[config.mk]
export PLATFORM = ihp-sg13g2
export DESIGN_NAME = uart_tx_fifo
export DESIGN_NICKNAME = d
export VERILOG_FILES = /design/src/rtl/uart_tx_fifo.sv
export SDC_FILE = /design/constraint.sdc
export NUM_CORES = 1
export LEC_CHECK = 0
export BUFFER_PORTS_ARGS = -buffer_cell sg13g2_buf_4
export CAP_MARGIN = 20
export CORE_MARGIN = 24
export CORE_UTILIZATION = 50
export DETAILED_ROUTE_END_ITERATION = 8
export MAX_ROUTING_LAYER = Metal4
export PLACE_DENSITY = 0.72
export SLEW_MARGIN = 40
export SYNTH_ARGS = -nofsm -noshare
export SYNTH_HDL_FRONTEND = slang
export SYNTH_SLANG_ARGS = --single-unit
[constraint.sdc]
create_clock -name clk -period 3.3 [get_ports clk]
set_input_delay 0.495 -clock clk [delete_from_list [all_inputs] [get_ports clk]]
set_output_delay 0.495 -clock clk [all_outputs]
set_load 0.02 [all_outputs]
[src/rtl/uart_tx_fifo.sv]
// uart_tx_fifo: CPU-side byte FIFO draining into an 8N1 serializer (8E1 when UART_TX_PARITY_EN is defined).
// Latency: byte pushed at edge k into an empty, idle block is popped at k+1 and its start bit drives o_uart_tx from k+2.
// Backpressure: o_ready is low while the FIFO holds 2**DEPTH_LOG2 bytes; a push offered then is dropped.
module uart_tx_fifo #(
    parameter int CLK_FREQ_HZ = 160000000,
    parameter int BAUD_RATE   = 1000000,
    parameter int DEPTH_LOG2  = 4
) (
    input  logic                  clk,
    input  logic                  reset,
    input  logic [7:0]            i_data,
    input  logic                  i_valid,
    output logic                  o_ready,
    output logic                  o_busy,
    output logic [DEPTH_LOG2:0]   o_level,
    output logic                  o_uart_tx
);

    // Clock cycles per serial bit; the baud counter only needs to hold DIV-1.
    localparam int DIV   = CLK_FREQ_HZ / BAUD_RATE;
    localparam int CNT_W = (DIV > 2) ? $clog2(DIV) : 1;
    localparam int DEPTH = 1 << DEPTH_LOG2;
    localparam int LVL_W = DEPTH_LOG2 + 1;

    localparam logic [CNT_W-1:0] DIV_M1   = CNT_W'(DIV - 1);
    localparam logic [LVL_W-1:0] FULL_LVL = LVL_W'(DEPTH);

`ifdef UART_TX_PARITY_EN
    typedef enum logic [2:0] {
        S_IDLE,
        S_START,
        S_DATA,
        S_PARITY,
        S_STOP
    } state_t;
`else
    typedef enum logic [1:0] {
        S_IDLE,
        S_START,
        S_DATA,
        S_STOP
    } state_t;
`endif

    // FIFO state
    logic [7:0]            mem_q [DEPTH];
    logic [DEPTH_LOG2-1:0] wr_ptr_q, wr_ptr_d;
    logic [DEPTH_LOG2-1:0] rd_ptr_q, rd_ptr_d;
    logic [LVL_W-1:0]      level_q, level_d;
    logic                  push;
    logic                  pop;
    logic [7:0]            head_dat;

    // Serializer state
    state_t                state_q, state_d;
    logic [CNT_W-1:0]      baud_q, baud_d;
    logic [2:0]            bit_q, bit_d;
    logic [7:0]            shift_q, shift_d;
    logic                  tx_q, tx_d;
    logic                  busy_q, busy_d;
    logic                  bit_end;
`ifdef UART_TX_PARITY_EN
    logic                  parity_q, parity_d;
`endif

    // Full is decoded from the registered level only, so a same-cycle pop never makes room for a push.
    assign o_ready  = (level_q != FULL_LVL);
    assign push     = i_valid && o_ready;
    assign head_dat = mem_q[rd_ptr_q];
    assign bit_end  = (baud_q == '0);

    // FIFO pointer and occupancy update; simultaneous push and pop leave the level unchanged.
    always_comb begin
        wr_ptr_d = wr_ptr_q;
        rd_ptr_d = rd_ptr_q;
        level_d  = level_q;
        if (push) begin
            wr_ptr_d = wr_ptr_q + DEPTH_LOG2'(1);
        end
        if (pop) begin
            rd_ptr_d = rd_ptr_q + DEPTH_LOG2'(1);
        end
        if (push && !pop) begin
            level_d = level_q + LVL_W'(1);
        end else if (!push && pop) begin
            level_d = level_q - LVL_W'(1);
        end
    end

    // Storage is not reset; the pointers alone define which entries are valid.
    always_ff @(posedge clk) begin
        if (push) begin
            mem_q[wr_ptr_q] <= i_data;
        end
    end

    // Serializer next-state logic; the line level is a registered copy of the current state's bit.
    always_comb begin
        state_d = state_q;
        baud_d  = baud_q;
        bit_d   = bit_q;
        shift_d = shift_q;
        tx_d    = 1'b1;
        pop     = 1'b0;
`ifdef UART_TX_PARITY_EN
        parity_d = parity_q;
`endif

        case (state_q)
            S_IDLE: begin
                tx_d = 1'b1;
                if (level_q != '0) begin
                    pop     = 1'b1;
                    baud_d  = DIV_M1;
                    bit_d   = 3'd0;
                    state_d = S_START;
                end
            end

            S_START: begin
                tx_d = 1'b0;
                if (bit_end) begin
                    baud_d  = DIV_M1;
                    bit_d   = 3'd0;
                    state_d = S_DATA;
                end else begin
                    baud_d = baud_q - CNT_W'(1);
                end
            end

            S_DATA: begin
                tx_d = shift_q[0];
                if (bit_end) begin
                    baud_d  = DIV_M1;
                    shift_d = {1'b0, shift_q[7:1]};
                    if (bit_q == 3'd7) begin
`ifdef UART_TX_PARITY_EN
                        state_d = S_PARITY;
`else
                        state_d = S_STOP;
`endif
                    end else begin
                        bit_d = bit_q + 3'd1;
                    end
                end else begin
                    baud_d = baud_q - CNT_W'(1);
                end
            end

`ifdef UART_TX_PARITY_EN
            S_PARITY: begin
                tx_d = parity_q;
                if (bit_end) begin
                    baud_d  = DIV_M1;
                    state_d = S_STOP;
                end else begin
                    baud_d = baud_q - CNT_W'(1);
                end
            end
`endif

            S_STOP: begin
                tx_d = 1'b1;
                if (bit_end) begin
                    // Chain straight into the next start bit when more data is waiting.
                    if (level_q != '0) begin
                        pop     = 1'b1;
                        baud_d  = DIV_M1;
                        bit_d   = 3'd0;
                        state_d = S_START;
                    end else begin
                        state_d = S_IDLE;
                    end
                end else begin
                    baud_d = baud_q - CNT_W'(1);
                end
            end

            default: begin
                state_d = S_IDLE;
            end
        endcase

        // Every pop loads the head byte into the shifter.
        if (pop) begin
            shift_d = head_dat;
`ifdef UART_TX_PARITY_EN
            parity_d = ^head_dat;
`endif
        end
    end

    // Busy tracks the line: it is registered alongside tx so it stays high through the final stop bit.
    always_comb begin
        busy_d = (level_q != '0) || (state_q != S_IDLE);
    end

    // State registers with synchronous reset; reset flushes the FIFO and idles the line.
    always_ff @(posedge clk) begin
        if (reset) begin
            wr_ptr_q <= '0;
            rd_ptr_q <= '0;
            level_q  <= '0;
            state_q  <= S_IDLE;
            baud_q   <= '0;
            bit_q    <= '0;
            shift_q  <= '0;
            tx_q     <= 1'b1;
            busy_q   <= 1'b0;
`ifdef UART_TX_PARITY_EN
            parity_q <= 1'b0;
`endif
        end else begin
            wr_ptr_q <= wr_ptr_d;
            rd_ptr_q <= rd_ptr_d;
            level_q  <= level_d;
            state_q  <= state_d;
            baud_q   <= baud_d;
            bit_q    <= bit_d;
            shift_q  <= shift_d;
            tx_q     <= tx_d;
            busy_q   <= busy_d;
`ifdef UART_TX_PARITY_EN
            parity_q <= parity_d;
`endif
        end
    end

    assign o_level   = level_q;
    assign o_busy    = busy_q;
    assign o_uart_tx = tx_q;

endmodule

# Word level (Yosys, flattened, before mapping)
# Memories as Yosys holds them, arrays and structs flattened. A register that Yosys moved wholly into a read port is not among the register bits.
# Index checks and enable logic that the tools add are counted.
# classes
add_sub_neg,6
n_eq_ne,11
n_mux,30
n_reduce_logical,18
# ops
operator,n
8-bit 2-to-1 mux,6
8-bit one-hot mux with 3 select lines,1
3-bit 2-to-1 mux,5
2-bit != test (second input constant),6
3-bit one-hot mux with 4 select lines,1
2-bit 2-to-1 mux,5
5-bit 2-to-1 mux,2
4-bit by 1-bit adder with 4-bit output (second input constant),2
8-bit zero test,1
4-bit 2-to-1 mux,2
2-bit one-hot mux with 4 select lines,1
2-bit nonzero test,4
8-bit by 1-bit subtractor with 8-bit output (second input constant),1
5-bit by 1-bit adder with 5-bit output (second input constant),1
1-bit 2-to-1 mux,5
5-bit != test (second input constant),1
5-bit AND reduction,1
5-bit nonzero test,1
5-bit by 1-bit subtractor with 5-bit output (second input constant),1
2-bit equality test (second input constant),2
4-bit AND reduction,1
2-bit OR reduction,2
3-bit by 1-bit adder with 3-bit output (second input constant),1
3-bit equality test (second input constant),1
8 further kinds,11
# totals
regBits,36
ram_bits,128
inputBits,11
out_inout_bits,8
memories,1
# mem_list
memory,depth,word_bits,read_ports,rd_ports_with_merged_regs,write_ports,line_no,rtl
mem_q,16,8,1,1,1,46,logic [7:0] mem_q [DEPTH];

# Logic depth before layout (Yosys ltp)
# Gate-level depths: netlist (run 1).
# depth
word_depth,7
ltp_mapped,9
ltp_nobuf,5

# Worst setup path before layout (run 1)
# OpenSTA, ideal clock, no wires.
# synth_timing
path_type,flip-flop to flip-flop
start,register level_q[0] (netlist: o_level[0])
end,register level_q[4] (netlist: o_level[4])
setup_ns,0.122
arrival_ns,1.266
slack_ns,1.912
path_stages_with_launch,9
n_path_buf,3
path_cell_list,dfrbpq_1 > buf_16 > or4_1 > buf_4 > or3_1 > a21o_1 > buf_8 > mux2_1 > mux2_1
# synth_via
elab_chain_len,7
elab_cells_between_ends,15
cone_classes,add/sub (2); eq/ne (1); mux (5); reduce/logical (7)
# synth_lines
item,line_no,rtl
start: declaration,49,"logic [LVL_W-1:0] level_q, level_d;"
start signal: assignment,216,level_q <= level_d;
5-bit nonzero test,"112, 166",
1-bit 2-to-1 mux,"112, 166",
1-bit 2-to-1 mux,164,if (bit_end) begin
1-bit one-hot mux with 2 select lines,109,case (state_q)
1-bit zero test,83,if (push && !pop) begin
1-bit logical AND,83,
5-bit 2-to-1 mux or 2-bit nonzero test (tied branches),n/a,
# Several ways; a longest one is shown, not always the timed one. The select of a mux whose other input is x is not followed.
# A chain may end at the register's enable or synchronous reset.

# Worst setup path in the final report (run 1)
# layout_timing
start,register level_q[1] (netlist: o_level[1])
end,memory mem_q[11][4]
# layout_via
elab_chain_len,4
# layout_lines
item,line_no,rtl
5-bit != test,67,assign o_ready = (level_q != FULL_LVL);
1-bit logical AND,68,assign push = i_valid && o_ready;
1-bit 2-to-1 mux,92,if (push) begin
1-bit 2-to-1 mux (not written as such),93,mem_q[wr_ptr_q] <= i_data;
end: declaration,46,
# Every way passes these cells.

==> out/metrics.cfg, run 1 <==
[run_status]
status=finished, violations left
violations=fanout limit

[sta]
rsz0062_at_grt=no
hold_viol=0
finalSetupTns_ns=0
skew_ns=0.006951
fin_crit_ns=1.889
slew_violations=0
whs_ns=0.2815
fin_crit_sh=0.5724
fmax_mhz=529.4
setup_ws_ns=1.411
tightest_slew_ns=0.9071
maxSlewHeadroom=0.6382
fanout_violations=1
setup_viol=0

[cts]
clock_latency_ns=0.37
postCtsSetupBuffers=0
cts-root-buf=buf_8
cts_hold_buffers=0
cts_sinks=168
clk_pin_slew_worst_paths_ns=0.03
htreeDepth=5
cts_inserted_buffers=49
cts_resized=0
cts_tree=done
cts_buffer_depth=3

[routing]
ant_nets=0
initialDrtViolationCount=214
vias_per_cell=5.962
dr.pass1.iters=4
vias=5032
wl_per_cell_um=28.68
route.detailed.drc=0
drt_wl_total_um=24210

[setup_path]
cp.arrival_ns=2.13
worstSetupStartpoint=o_level[1]
r2r_end=mem_q[11][4]
r2r_cells=5
crit_path_end=mem_q[11][4]
crit_path_start_kind=register
worstPathRequired_ns=3.54
path_class=register to register
critPathMaxFanout=8
setup.worst_path.end_class=register
r2r_start=o_level[1]
rrSetupSlack_ns=1.41

[yosys]
synthCells=621
synth.distinct_cells=36
synth_ff_type=dfrbpq_1
synth_comb_area_leader=multiplexers
synth_area_per_cell_um2=24.15
yosys.area_share.simple=0.07635
synth_mux_area_frac=0.2778
synth_compound_area_frac=0.03496
synthXorXnorAreaFrac=0.005808
ys.warnings.count=1
ys_ff_latch=168
syn_area_um2=15000
ys_seq_area_frac=0.5488

[layout]
areaGrowthSynthToFinish_pct=17.27
fill_cells=1410
antennaDiodeCount=0
layout-drive-gt1-share=0.09123
fin_area_um2=17590
num-nets-final=849

[floorplanning]
die_y_um=221.2
start_util=0.5102
fp-row-count=45
tap-cell-count=0
chipWidth_um=221.2
die_area_um2=48920
ios=19
coreArea_um2=29390

[place]
dpl_worst_slack_ns=1.276
io_buffers=18
gp_congestion=0.5876
dp_hpwl_um=17780
placed_cell_area_um2=16040

[pwr]
power.leakage_nw=860.8
p_per_area_nw_per_um2=379.0
irDropWorstVdd_mv=3.662

[grt]
grt_pass1_wl_um=38610
track_usage=0.09532
antenna_found_initial=0
grt_pass1_vias=5592
grt.overflow.total=0
grt_start_max_net_pins=17

[run]
maxCapViolCount=0

[hold_path]
holdCritPathClass=input port to register
hold_start=reset

-- routing by layer --
metal / wire length, um / global-route usage / part of all wire
Metal3: 10570 / 0.1103 / 0.44
Metal4: 328 / 0.0004539 / 0.014
Metal2: 13310 / 0.1709 / 0.55
Metal5: 0 / - / 0
-- cells by family (layout without fill, tap and decap cells) --
kind of cell	Yosys count	in the layout
xor gates and xnor gates	6	6
other	1	168
buffers and inverters	78	134
muxes	190	190
DFF	168	168
AOI/OAI and AO/OA	53	53
and+or+nand+nor	125	125
-- layout by cell type, fill, tap and decap left out, types with 3 or more instances in the layout --
cell / instances
nor2_1: 40
nand3_1: 15
mux2_1: 154
buf_8: 33
xnor2_1: 5
mux4_1: 36
buf_4: 18
nor2b_1: 6
a21oi_1: 21
inv_1: 22
buf_1: 44
tiehi: 168
dfrbpq_1: 168
o21ai_1: 21
or4_1: 5
nand4_1: 4
or2_1: 4
nand2b_1: 4
nand2_1: 16
nor4_1: 7
nor3_1: 8
and2_1: 6
a22oi_1: 3
a21o_1: 3
a221oi_1: 3
buf_16: 16
-- Yosys cell counts (3+ instances only) --
| master | n | area (um^2) |
|---|---|---|
| a21o_1 | 3 | 38.10 |
| a21oi_1 | 21 | 190.5 |
| a221oi_1 | 3 | 43.55 |
| a22oi_1 | 3 | 32.55 |
| and2_1 | 6 | 54.43 |
| buf_1 | 30 | 217.7 |
| buf_2 | 10 | 90.72 |
| buf_4 | 15 | 217.7 |
| buf_8 | 8 | 188.7 |
| dfrbpq_1 | 168 | 8230 |
| inv_1 | 14 | 76.20 |
| mux2_1 | 154 | 2794 |
| mux4_1 | 36 | 1372 |
| nand2_1 | 16 | 116.1 |
| nand2b_1 | 4 | 36.29 |
| nand3_1 | 15 | 136.1 |
| nand4_1 | 4 | 43.55 |
| nor2_1 | 40 | 290.3 |
| nor2b_1 | 6 | 54.43 |
| nor3_1 | 8 | 72.58 |
| nor4_1 | 7 | 76.20 |
| o21ai_1 | 21 | 190.5 |
| or2_1 | 4 | 36.29 |
| or4_1 | 5 | 72.58 |
| xnor2_1 | 5 | 72.58 |
-- registers in the layout, summed over array words and instances, names as in the netlist, named ones only --
register   cells
shift_q        8
baud_q         8
o_level        5
bit_q          3
o_busy         1
state_q        2
wr_ptr_q       4
mem_q        128
rd_ptr_q       4
o_uart_tx      1
-- cell type report --
cell class	instances	area, um^2	area share
sequential	168	8230	0.4680
multi-input combinational	374	5922	0.3368
clock buffer	49	1504	0.08553
tie	168	1219	0.06934
timing repair buffer	63	589.7	0.03353
inverter	14	76.20	0.004333
clock inverter	8	43.55	0.002476
-- metrics by stage --
| step | util | power [mW] | cells |
|---|---|---|---|
| floorplan | - | 4.388 | 788 |
| detailed placement | 0.5456 | 4.586 | 787 |
| global placement | 0.5456 | 4.560 | 787 |
| global route | 0.5983 | 6.927 | 844 |
| finish | 0.5983 | 6.664 | 844 |
| CTS | 0.5983 | 6.697 | 844 |
-- worst max-delay path: stages (launching register included) --
cell      delay (ns)
dfrbpq_1        0.18
buf_1           0.17
nor4_2          0.12
a21oi_2         0.21
nand4_1         0.79
mux2_1          0.29
-- report_power, final --
part	internal, mW	switching (mW)	total, mW
Clock	1.44	0.661	2.11
Sequential	3.25	0.160	3.41
Combinational	0.613	0.537	1.15
-- worst min-delay path by stage --
stage | depth (start not counted) | slack [ns] | end
2_1_floorplan | 2 | 0.28 | shift_q[7]
3_3_place_gp | 2 | 0.29 | shift_q[1]
3_5_place_dp | 2 | 0.31 | shift_q[1]
4_1_cts | 2 | 0.26 | o_level[0]
5_1_grt | 2 | 0.26 | o_level[0]
6_report | 2 | 0.28 | o_level[0]
Power figures use the tool's default switching activity.
==> inputs of run 2 (changes only) <==
--- a/config.mk
+++ b/config.mk
@@ -11,7 +11,7 @@
 export CORE_UTILIZATION = 50
 export DETAILED_ROUTE_END_ITERATION = 8
 export MAX_ROUTING_LAYER = Metal4
-export PLACE_DENSITY = 0.72
+export PLACE_DENSITY = 0.74
 export SLEW_MARGIN = 40
 export SYNTH_ARGS = -nofsm -noshare
 export SYNTH_HDL_FRONTEND = slang
==> constraint.sdc (replaced) <==
create_clock -name clk -period 1.7 [get_ports clk]
set_input_delay 0.255 -clock clk [delete_from_list [all_inputs] [get_ports clk]]
set_output_delay 0.255 -clock clk [all_outputs]
set_load 0.02 [all_outputs]
==> out/metrics.cfg, run 2 (synthesized netlist as in run 1, its figures left out) <==
[setup_path]
r2r_start=o_level[2]
cp.arrival_ns=1.84
worstPathCellList=or4_1 > buf_1 > or3_1 > a21o_1 > buf_1 > buf_1 > o21ai_1 > nor2_1
critical-path-top-delay-family=simple AND/OR/NAND/NOR gates
cp_common_cell=buf_1
critPathMaxFanout=8
path_class=register to register
worstPathRequired_ns=1.96
crit_path_start_kind=register
cp_num_buf_inv=3
cp_slowest_cell=dfrbpq_1
setup.worst_path.end_class=register
critPathMaxStageDelay_ns=0.24
worstSetupStartpoint=o_level[2]

[place]
placed_cells=803
io_buffers=18
gp_congestion=0.5797
placed_cell_area_um2=16220
dp_hpwl_um=18390

[layout]
fill_cells=1406
multiInputGateArea_um2=5935
fin_area_um2=17780
layout-drive-gt1-share=0.1093
largest_reg_flops=128
final_cell_mix=168 x dfrbpq_1, 168 x tiehi, 154 x mux2_1, 48 x buf_1, 40 x nor2_1
largest-register=mem_q
num-nets-final=865
register_area_um2=8230
antennaDiodeCount=0
top_regs=mem_q x128, baud_q x8, shift_q x8
layout.cells.non_filler=860
areaGrowthSynthToFinish_pct=18.60

[routing]
initialDrtViolationCount=352
ant_nets=0
vias=5322
route.detailed.drc=0
vias_per_cell=6.188
dr.pass1.iters=4
wl_per_cell_um=29.73
drt_wl_total_um=25570

[sta]
slew_violations=0
whs_ns=0.04686
finalSetupTns_ns=0
fmax_mhz=630.5
tightest_slew_ns=0.6647
setup_viol=0
fin_crit_sh=0.9330
skew_ns=0.01348
fin_crit_ns=1.586
maxSlewHeadroom=0.7349
fanout_violations=1
hold_viol=0

[floorplanning]
start_util=0.5102
ios=19
fp-row-count=45
die_area_um2=48920
die_y_um=221.2
tap-cell-count=0
coreArea_um2=29390
chipWidth_um=221.2

[cts]
cts_tree=done
htreeDepth=5
cts_buffer_depth=3
postCtsSetupBuffers=0
cts_hold_buffers=0
clk_pin_slew_worst_paths_ns=0.03
cts_sinks=168
clock_latency_ns=0.38
cts-root-buf=buf_8
cts_inserted_buffers=49

[run_status]
status=finished, violations left
violations=fanout limit

[grt]
use_metal4=0.002270
grt_pass1_vias=5678
top_usage_layer=Metal2
grt_start_max_net_pins=17
use_metal2=0.1872
grt_pass1_wl_um=40530
grt.overflow.total=0
track_usage=0.1005
antenna_found_initial=0
gr-usage-metal3=0.1094

[hold_path]
holdCritPathClass=input port to register
hold_start=reset

[pwr]
total_power_mw=13.04
power.leakage_nw=849.1
p_per_area_nw_per_um2=733.4
irDropWorstVdd_mv=6.073

[run]
maxCapViolCount=0

[run 2: cell types whose count changed in the layout (fill, tap and decap cells not counted), sizes merged]
cell,previous run,this run
buf,112,128
[run 2: layer usage]
metal   wire, um  share of wire
Metal5         0              0
Metal4       750          0.029
Metal3     10800           0.42
Metal2     14020           0.55
[run 2: layout make-up]
class                   instances  share of cell area
repair buffers                 79             0.04366
flip-flops and latches        168              0.4628
clock buffers                  49             0.08457
tie cells                     168             0.06856
inverters                      14            0.004285
multi-input cells             374              0.3337
clock inverters                 8            0.002448
[run 2: path summary, 6_finish.rpt]
check,endpoint,cells after the start,slack (ns)
max,shift_q[6],8,0.11
min,baud_q[5],2,0.05
max reg2reg,shift_q[6],8,0.11
min reg2reg,shift_q[1],2,0.30
[run 2: timing repair]
item                                    in CTS  in global routing
hold endpoints to repair                     0                  0
endpoints found under the setup margin       4                 30
resized for setup                            2                  4
[run 2: stage by stage]
stage	utilization	worst slack, ns
floorplan	-	0.3122
global placement	0.5517	0.1011
detailed placement	0.5519	-0.08188
CTS	0.6048	0.003847
global route	0.6051	-0.01029
finish	0.6051	0.1140
[run 2: report_power, final]
group          switching, mW  total, mW  internal [mW]
clock network           1.31       4.11           2.80
registers              0.325       6.63           6.31
logic                   1.08       2.30           1.22
total                   2.71       13.0           10.3
